$ cat config.mk
export PLATFORM = asap7
export DESIGN_NAME = alu_selftest
export DESIGN_NICKNAME = d
export VERILOG_FILES = /design/src/rtl/alu_selftest.sv
export SDC_FILE = /design/constraint.sdc
export NUM_CORES = 1
export LEC_CHECK = 0
export ABC_CLOCK_PERIOD_IN_PS = 680
export BUFFER_PORTS_ARGS = -buffer_cell BUFx2_ASAP7_75t_R
export CELL_PAD_IN_SITES_DETAIL_PLACEMENT = 1
export CELL_PAD_IN_SITES_GLOBAL_PLACEMENT = 2
export CORE_ASPECT_RATIO = 0.75
export CORE_UTILIZATION = 34
export CORNER = WC
export CTS_CLUSTER_DIAMETER = 8
export DETAILED_ROUTE_END_ITERATION = 6
export GPL_ROUTABILITY_DRIVEN = 0
export PLACE_DENSITY = 0.87
export SLEW_MARGIN = 20
export SYNTH_ARGS = -nofsm -noshare
export SYNTH_HDL_FRONTEND = slang
export SYNTH_SLANG_ARGS = --single-unit
$ cat constraint.sdc
# times in ps, capacitances in fF
create_clock -name clk -period 680 [get_ports clk]
set_input_delay 68 -clock clk [delete_from_list [all_inputs] [get_ports clk]]
set_output_delay 68 -clock clk [all_outputs]
set_load 5 [all_outputs]
$ cat src/rtl/alu_selftest.sv
// Built-in sweep tester for a 4-bit, 8-op ALU: applies all 2048 vectors and records mismatches.
// Optional macro ALU_SELFTEST_STOP_ON_FAIL_EN ends the sweep at the first mismatching vector.
module alu_selftest #(
   parameter int SETTLE = 1
) (
   input  logic       clk,
   input  logic       rst_n,
   input  logic       start,
   output logic [3:0] alu_a,
   output logic [3:0] alu_b,
   output logic [2:0] alu_op,
   input  logic [3:0] alu_out,
   output logic       busy,
   output logic       done,
   output logic       pass,
   output logic [11:0] err_count,
   output logic [3:0] fail_a,
   output logic [3:0] fail_b,
   output logic [2:0] fail_op,
   output logic [3:0] fail_out
);

   typedef enum logic [2:0] {
      ST_IDLE   = 3'd0,
      ST_APPLY  = 3'd1,
      ST_SETTLE = 3'd2,
      ST_CHECK  = 3'd3,
      ST_DONE   = 3'd4
   } state_t;

   localparam logic [3:0]  SETTLE_LAST = 4'(SETTLE - 1);
   localparam logic [10:0] IDX_LAST    = 11'd2047;
   localparam logic [11:0] ERR_MAX     = 12'd2048;

   state_t      state_r;
   logic [10:0] idx_r;
   logic [3:0]  settle_cnt_r;
   logic        busy_r;
   logic        done_r;
   logic        pass_r;
   logic [11:0] err_count_r;
   logic [3:0]  fail_a_r;
   logic [3:0]  fail_b_r;
   logic [2:0]  fail_op_r;
   logic [3:0]  fail_out_r;
   logic        mismatch_s;
   logic [11:0] err_next_s;
   logic        last_vec_s;

   // Golden result of the ALU for one vector, 4-bit modulo 16
   function automatic logic [3:0] expected_result(input logic [2:0] op,
                                                  input logic [3:0] a,
                                                  input logic [3:0] b);
      logic [3:0] r;
      case (op)
         3'd0:    r = a + b;
         3'd1:    r = a - b;
         3'd2:    r = a & b;
         3'd3:    r = a | b;
         3'd4:    r = a ^ b;
         3'd5:    r = ~a;
         3'd6:    r = {a[2:0], 1'b0};
         3'd7:    r = {1'b0, a[3:1]};
         default: r = 4'd0;
      endcase
      return r;
   endfunction

   // Operands come straight from the vector index register, so they hold in SETTLE/CHECK/DONE
   assign alu_op    = idx_r[10:8];
   assign alu_a     = idx_r[7:4];
   assign alu_b     = idx_r[3:0];
   assign busy      = busy_r;
   assign done      = done_r;
   assign pass      = pass_r;
   assign err_count = err_count_r;
   assign fail_a    = fail_a_r;
   assign fail_b    = fail_b_r;
   assign fail_op   = fail_op_r;
   assign fail_out  = fail_out_r;

   // Compare the returned result and form the saturating next error count
   always_comb begin
      mismatch_s = 1'b0;
      err_next_s = err_count_r;
      if (state_r == ST_CHECK) begin
         mismatch_s = (alu_out != expected_result(idx_r[10:8], idx_r[7:4], idx_r[3:0]));
      end else begin
         mismatch_s = 1'b0;
      end
      if (mismatch_s && (err_count_r != ERR_MAX)) begin
         err_next_s = err_count_r + 12'd1;
      end else begin
         err_next_s = err_count_r;
      end
`ifdef ALU_SELFTEST_STOP_ON_FAIL_EN
      last_vec_s = (idx_r == IDX_LAST) || mismatch_s;
`else
      last_vec_s = (idx_r == IDX_LAST);
`endif
   end

   // Sweep sequencer: state, vector index, settle timer and all registered status
   always_ff @(posedge clk) begin
      if (!rst_n) begin
         state_r      <= ST_IDLE;
         idx_r        <= 11'd0;
         settle_cnt_r <= 4'd0;
         busy_r       <= 1'b0;
         done_r       <= 1'b0;
         pass_r       <= 1'b0;
         err_count_r  <= 12'd0;
         fail_a_r     <= 4'd0;
         fail_b_r     <= 4'd0;
         fail_op_r    <= 3'd0;
         fail_out_r   <= 4'd0;
      end else begin
         case (state_r)
            ST_IDLE, ST_DONE: begin
               if (start) begin
                  state_r     <= ST_APPLY;
                  idx_r       <= 11'd0;
                  busy_r      <= 1'b1;
                  done_r      <= 1'b0;
                  pass_r      <= 1'b0;
                  err_count_r <= 12'd0;
                  fail_a_r    <= 4'd0;
                  fail_b_r    <= 4'd0;
                  fail_op_r   <= 3'd0;
                  fail_out_r  <= 4'd0;
               end
            end
            ST_APPLY: begin
               state_r      <= ST_SETTLE;
               settle_cnt_r <= SETTLE_LAST;
            end
            ST_SETTLE: begin
               if (settle_cnt_r == 4'd0) begin
                  state_r <= ST_CHECK;
               end else begin
                  settle_cnt_r <= settle_cnt_r - 4'd1;
               end
            end
            ST_CHECK: begin
               err_count_r <= err_next_s;
               // Only the first mismatch of a sweep is captured
               if (mismatch_s && (err_count_r == 12'd0)) begin
                  fail_op_r  <= idx_r[10:8];
                  fail_a_r   <= idx_r[7:4];
                  fail_b_r   <= idx_r[3:0];
                  fail_out_r <= alu_out;
               end
               if (last_vec_s) begin
                  state_r <= ST_DONE;
                  busy_r  <= 1'b0;
                  done_r  <= 1'b1;
                  pass_r  <= (err_next_s == 12'd0);
               end else begin
                  state_r <= ST_APPLY;
                  idx_r   <= idx_r + 11'd1;
               end
            end
            default: begin
               state_r <= ST_IDLE;
               busy_r  <= 1'b0;
               done_r  <= 1'b0;
               pass_r  <= 1'b0;
            end
         endcase
      end
   end

endmodule

==> results.cfg, run 1 <==
[logic_synthesis]
syn-cell-area_um2 = 50.7
ys_async_sr_fraction_pct = 0
yosys_warnings = 1
syn_inst = 424
synth_flop_cell = DFFHQNx1
synth-seq-cells = 48
syn_avg_cell_area_um2 = 0.120
ys_types = 42
synth_nets = 432
ys_seq_area_share_pct = 27.6

[worst_hold_path]
worstHoldStart = start
worstHoldPathCells = 3
min_to = state_r[2]$_SDFFE_PN0P_
hold_path.class = in -> reg

[sta]
fin_ws_ps = -46.2
drv_slew = 0
finalSetupTns_ps = -1025
clock_skew_ps = 6.51
fmax_mhz = 1380
slew_headroom_pct = 35.7
post-route-min-period_ps = 726
setup_viol = 28
worst_slew_pin_slew_ps = 206
finalCritPeriodShare_pct = 107
rsz0062_at_grt = true
hold_viol_final = 0
hold_ws_ps = 28.7

[layout]
layout_commonest_cell = BUFx2
drive_gt1_share_pct = 41.5
areaGrowthSynthToFinish_pct = 13.9
final_area_um2 = 57.8
final_cells = 570
nets = 501
layout_common_cells = 90 x BUFx2, 48 x DFFHQNx1, 45 x INVx1, 39 x AND3x1, 32 x OA21x2
diodes = 0

[critical_path]
cpPeakStageDelay_ps = 108
regToRegSetupSlack_ps = -46
cp.required_ps = 745
rr_worst_depth = 14
cp_max_fo = 17
reg2reg_to = fail_out[1]$_SDFFE_PN0P_
startpoint_type = flop
crit_type = reg -> reg
critPathArrivalTime_ps = 791
slowest_stage = DFFHQNx1
end_kind = flop
path_cells = AND2x4 -> AO21x1 -> NAND2x1 -> FAx1 -> INVx1 -> AO221x1 -> OR3x1 -> AO221x1 -> AO221x1 -> OA211x2 -> AO21x2 -> BUFx6f -> NOR2x1 -> OA21x2
rr_startpoint = idx_r[10]$_SDFFE_PN0P_
crit_top_cell = AO221x1

[floorplanning]
die_w_um = 16.1
rows = 38
core_area_um2 = 144
dieArea_um2 = 202
initial_core_util_pct = 35.2
io_pins = 48
die_h_um = 12.6

[detailed_routing]
ant_nets = 0
vias_per_cell = 6.96
drt_iter0_drc = 70
wl_per_cell_um = 2.06
drc = 0
vias = 3969
drtPass1Iterations = 3
routed_wl_um = 1180

[placed_design]
place_hpwl_um = 917
portBuffers = 47
dp_cells = 557
dpl_cell_area_um2 = 56.6

[clock_network]
clk_pin_slew_worst_paths_ps = 42
cts-root-buf = BUFx4
cts_hold_buffers = 0
clock_path_buffers = 2
cts_tree = done
clock_sinks = 48
htreeDepth = 2
cts_made_buffers = 5
clk_latency_ps = 85

[global_routing]
grt_overflow_total = 0
grt_max_degree = 37
globalRouteTotalUtil_pct = 7.00
grt_pass1_wl_um = 1880
grt_pass1_vias = 3823

[power]
p_leak_nw = 856
irDropWorstVdd_mv = 0.737
pwr_density_cell_nw_per_um2 = 2220
finalPower_mw = 0.128

[run_status]
outcome = finished, violations left
violations = negative setup slack

[run]
max-cap-violations = 0
cell usage after synthesis (2+ instances only):
cell type | number | share of area (%)
BUFx3 | 6 | 1.0
AND4x1 | 11 | 2.2
AND2x2 | 20 | 3.5
XNOR2x2 | 5 | 1.6
AO21x1 | 23 | 4.0
NAND2x1 | 27 | 4.7
AO32x1 | 2 | 0.46
BUFx2 | 18 | 2.6
INVx2 | 6 | 0.69
OR3x1 | 18 | 3.1
OR2x2 | 6 | 1.0
NAND3x1 | 5 | 1.6
AO221x1 | 5 | 1.4
AO22x1 | 2 | 0.52
AOI21x1 | 8 | 1.8
NOR2x1 | 28 | 4.8
XOR2x2 | 3 | 0.95
MAJx2 | 2 | 0.52
INVx1 | 45 | 3.9
INVx3 | 2 | 0.29
AOI211x1 | 4 | 1.4
BUFx6f | 8 | 2.3
AND3x1 | 40 | 6.9
OA211x2 | 10 | 2.3
AO31x2 | 6 | 2.8
AOI221x1 | 4 | 1.6
DFFHQNx1 | 48 | 28
OA31x2 | 4 | 1.7
OAI21x1 | 7 | 1.6
OA21x2 | 32 | 6.4
OR4x1 | 8 | 1.6
where the power goes:
part           switching (mW)  internal (mW)
logic                  0.0137         0.0102
registers             0.00107         0.0663
clock network          0.0211         0.0147
metrics by stage:
step	setup WS [ps]	utilization (%)
2_1_floorplan	-78.9	-
3_3_place_gp	-40.6	39.3
3_5_place_dp	-43.4	39.3
4_1_cts	-44.9	40.0
5_1_grt	-67.7	40.1
6_report	-46.2	40.1
registers in the layout, summed over array words and instances (netlist names):
name / flops
fail_a: 4
settle_cnt_r: 4
state_r: 3
done: 1
fail_b: 4
idx_r: 11
fail_out: 4
err_count: 12
busy: 1
pass: 1
fail_op: 3
cells by family after synthesis:
group / after synthesis / synth area share [%]
buffers and inverters: 86 / 11.0
DFF: 48 / 27.6
adders and majority gates: 3 / 0.920
xor gates and xnor gates: 8 / 2.53
and+or+nand+nor: 169 / 30.9
AOI/OAI and AO/OA: 110 / 27.0
what timing repair did:
action | in CTS | in global routing
setup buffers | 3 | 2
resized for setup | 1 | 1
pin swaps | 6 | 1
setup endpoints to repair | 28 | 28
routing by layer:
| layer | vias to the layer above | global-route usage, % | wire length [um] |
|---|---|---|---|
| M7 | - | 0 | 0 |
| M4 | 33 | 1.80 | 63 |
| M3 | 148 | 13.3 | 540 |
| M1 | 1592 | - | - |
| M5 | 0 | 1.22 | 23 |
| M2 | 2196 | 17.7 | 548 |
| M6 | 0 | 0 | 0 |
worst max path at each step:
| stage | endpoint | startpoint |
|---|---|---|
| after global routing | fail_out[0]$_SDFFE_PN0P_ | idx_r[1]$_SDFFE_PN0P_ |
| final | fail_out[1]$_SDFFE_PN0P_ | idx_r[10]$_SDFFE_PN0P_ |
| after floorplan | fail_a[0]$_SDFFE_PN0P_ | idx_r[0]$_SDFFE_PN0P_ |
| after detailed placement | err_count[10]$_SDFFE_PN0P_ | idx_r[9]$_SDFFE_PN0P_ |
| after CTS | pass$_SDFFE_PN0P_ | idx_r[10]$_SDFFE_PN0P_ |
| after global placement | pass$_SDFFE_PN0P_ | idx_r[9]$_SDFFE_PN0P_ |
layout make-up:
class	instances	area, um2
Clock buffer	8	0.773
Timing Repair Buffer	95	7.17
Inverter	53	2.46
Tap cell	76	2.22
Multi-Input combinational cell	290	31.1
Fill cell	960	86.3
Sequential cell	48	14.0
worst max-delay path, delay by kind of cell (launching register included):
family | cells | cell delay [ps]
adder cells (fa/ha/maj) | 1 | 59
buffers and inverters | 2 | 58
AO/OA/AOI/OAI | 7 | 336
AND/OR/NAND/NOR | 4 | 141
flip-flops | 1 | 108
Power figures use the tool's default switching activity.
==> run 2, diff against run 1 <==
- ABC_CLOCK_PERIOD_IN_PS: 680 -> 660
- clock period: 680 -> 660 ps (I/O delays scaled with it)
==> run 2 against run 1 <==
Compared with the run above: largest power group unchanged; largest cell class unchanged; worst setup slack got worse by 17 ps; sequential power increased by 3%; cell count increased by 2.8%; sequential share of layout area decreased by 0.64 points; combinational power increased by 9.8%; register-to-register slack got worse by 17 ps; first-iteration DRC count increased by 37%; global-route usage increased by 0.13 points; core utilization increased by 1.1 points; clock power increased by 12%; highest routed layer unchanged; the flow still finishes with violations (negative setup slack); critical path type unchanged.
==> results.cfg, run 2 (synthesis gave the netlist of run 1 again) <==
[global_routing]
m3_usage_pct = 13.5
top_usage_layer = M2
grt_max_degree = 37
globalRouteTotalUtil_pct = 7.13
m4_usage_pct = 1.90
grt_pass1_wl_um = 1920
use_m2_pct = 18.0
grt_overflow_total = 0
grt_pass1_vias = 3962

[sta]
worst_slew_pin_slew_ps = 204
rsz0062_at_grt = true
drv_slew = 0
hold_viol_final = 0
hold_ws_ps = 24.2
post-route-min-period_ps = 723
finalCritPeriodShare_pct = 110
fmax_mhz = 1380
setup_viol = 28
clock_skew_ps = 7.50
fin_ws_ps = -63.3
slew_headroom_pct = 36.3

[clock_network]
cts-root-buf = BUFx4
cts_hold_buffers = 0
cts_tree = done
clk_pin_slew_worst_paths_ps = 40
clock_sinks = 48
cts_made_buffers = 5
htreeDepth = 2
clk_latency_ps = 87
clock_path_buffers = 2

[layout]
final_cells = 586
areaGrowthSynthToFinish_pct = 17.0
multi_input_area_um2 = 31.3
drive_gt1_share_pct = 43.7
layout_commonest_cell = BUFx2
final_area_um2 = 59.3
fillers = 962
layout_common_cells = 93 x BUFx2, 48 x DFFHQNx1, 45 x INVx1, 40 x AND3x1, 32 x OA21x2
largest_reg_flops = 12
nets = 517
diodes = 0
register_area_um2 = 14.0

[run]
max-cap-violations = 0

[power]
p_leak_nw = 900
comb_power_share_pct = 19.8
finalPower_mw = 0.137
intPower_mw = 0.0974
p_switching_mw = 0.0383
p_sw_share_pct = 28.0
pwr-share-seq_pct = 50.9
clkPwrFrac_pct = 29.3
irDropWorstVdd_mv = 0.818
pwr_density_cell_nw_per_um2 = 2300

[placed_design]
place_hpwl_um = 929
portBuffers = 47
dp_cells = 567
post-place-ws_ps = -64.9
dpl_cell_area_um2 = 57.4

[detailed_routing]
vias_per_cell = 6.99
vias = 4098
drtPass1Iterations = 4
drt_iter0_drc = 96
wl_per_cell_um = 2.04
ant_nets = 0
drc = 0
routed_wl_um = 1200

[floorplanning]
core_area_um2 = 144
die_h_um = 12.6
initial_core_util_pct = 35.2
dieArea_um2 = 202
die_w_um = 16.1
io_pins = 48
rows = 38

[run_status]
outcome = finished, violations left
violations = negative setup slack

[critical_path]
cpPeakStageDelay_ps = 108
cp.required_ps = 726
crit_buf_inv = 2
startpoint_type = flop
end_kind = flop
critPathArrivalTime_ps = 790
crit_top_cell = AO221x1
crit_type = reg -> reg
slowest_stage = DFFHQNx1
cpLargestDelayFamily = compound AO/OA/AOI/OAI gates
cp_max_fo = 7
path_cells = AND2x4 -> AO21x1 -> NAND2x1 -> FAx1 -> INVx1 -> AO221x1 -> OR3x1 -> AO221x1 -> AO221x1 -> OA211x2 -> AO21x2 -> BUFx6f -> NOR2x1 -> OA21x2

[worst_hold_path]
hold_path.class = in -> reg
## run 2: area by class of cell
class,instances,area share (%)
flip-flops and latches,48,23.6
inverters,53,4.15
multi-input cells,290,52.7
clock inverters,1,0.123
clock buffers,7,1.33
repair buffers,111,14.4
well taps,76,3.73
## run 2: timing repair
action,CTS,global route
pin swaps,11,7
setup buffers,8,3
setup endpoints to repair,28,29
cloned,1,0
gates resized for setup,3,5
## run 2: path summary, 6_finish.rpt
check	startpoint	to	slack [ps]	depth (start not counted)
max	idx_r[9]$_SDFFE_PN0P_	fail_a[0]$_SDFFE_PN0P_	-63	14
min	start	state_r[2]$_SDFFE_PN0P_	24	3
max reg2reg	idx_r[9]$_SDFFE_PN0P_	fail_a[0]$_SDFFE_PN0P_	-63	14
min reg2reg	settle_cnt_r[3]$_SDFFE_PN0P_	settle_cnt_r[3]$_SDFFE_PN0P_	82	1
## run 2: stage by stage
stage	util, %	TNS [ps]
after floorplan	-	-2107
after global placement	39.8	-1382
after detailed placement	39.8	-1564
after CTS	40.9	-1415
after global routing	41.2	-2045
final	41.2	-1478
## run 2: worst register-to-register path: cells and delay by family, from the launching register on
kind	cells	stage delay (ps)
DFF	1	108
adders and majority gates	1	59
AOI/OAI and AO/OA	7	340
buffers and inverters	2	59
and+or+nand+nor	4	142
## run 2: power by group through the flow
stage | logic [mW] | registers (mW) | clock network, mW
floorplan | 0.0218 | 0.0719 | 0
global placement | 0.0256 | 0.0725 | 0
detailed placement | 0.0259 | 0.0725 | 0
CTS | 0.0269 | 0.0695 | 0.0403
global route | 0.0283 | 0.0696 | 0.0429
finish | 0.0270 | 0.0695 | 0.0400
## run 2: per-layer routing
layer | vias up | wire length (um)
M1 | 1624 | -
M2 | 2257 | 535
M3 | 179 | 539
M4 | 38 | 97
M5 | 0 | 25
M6 | 0 | 0
M7 | - | 0
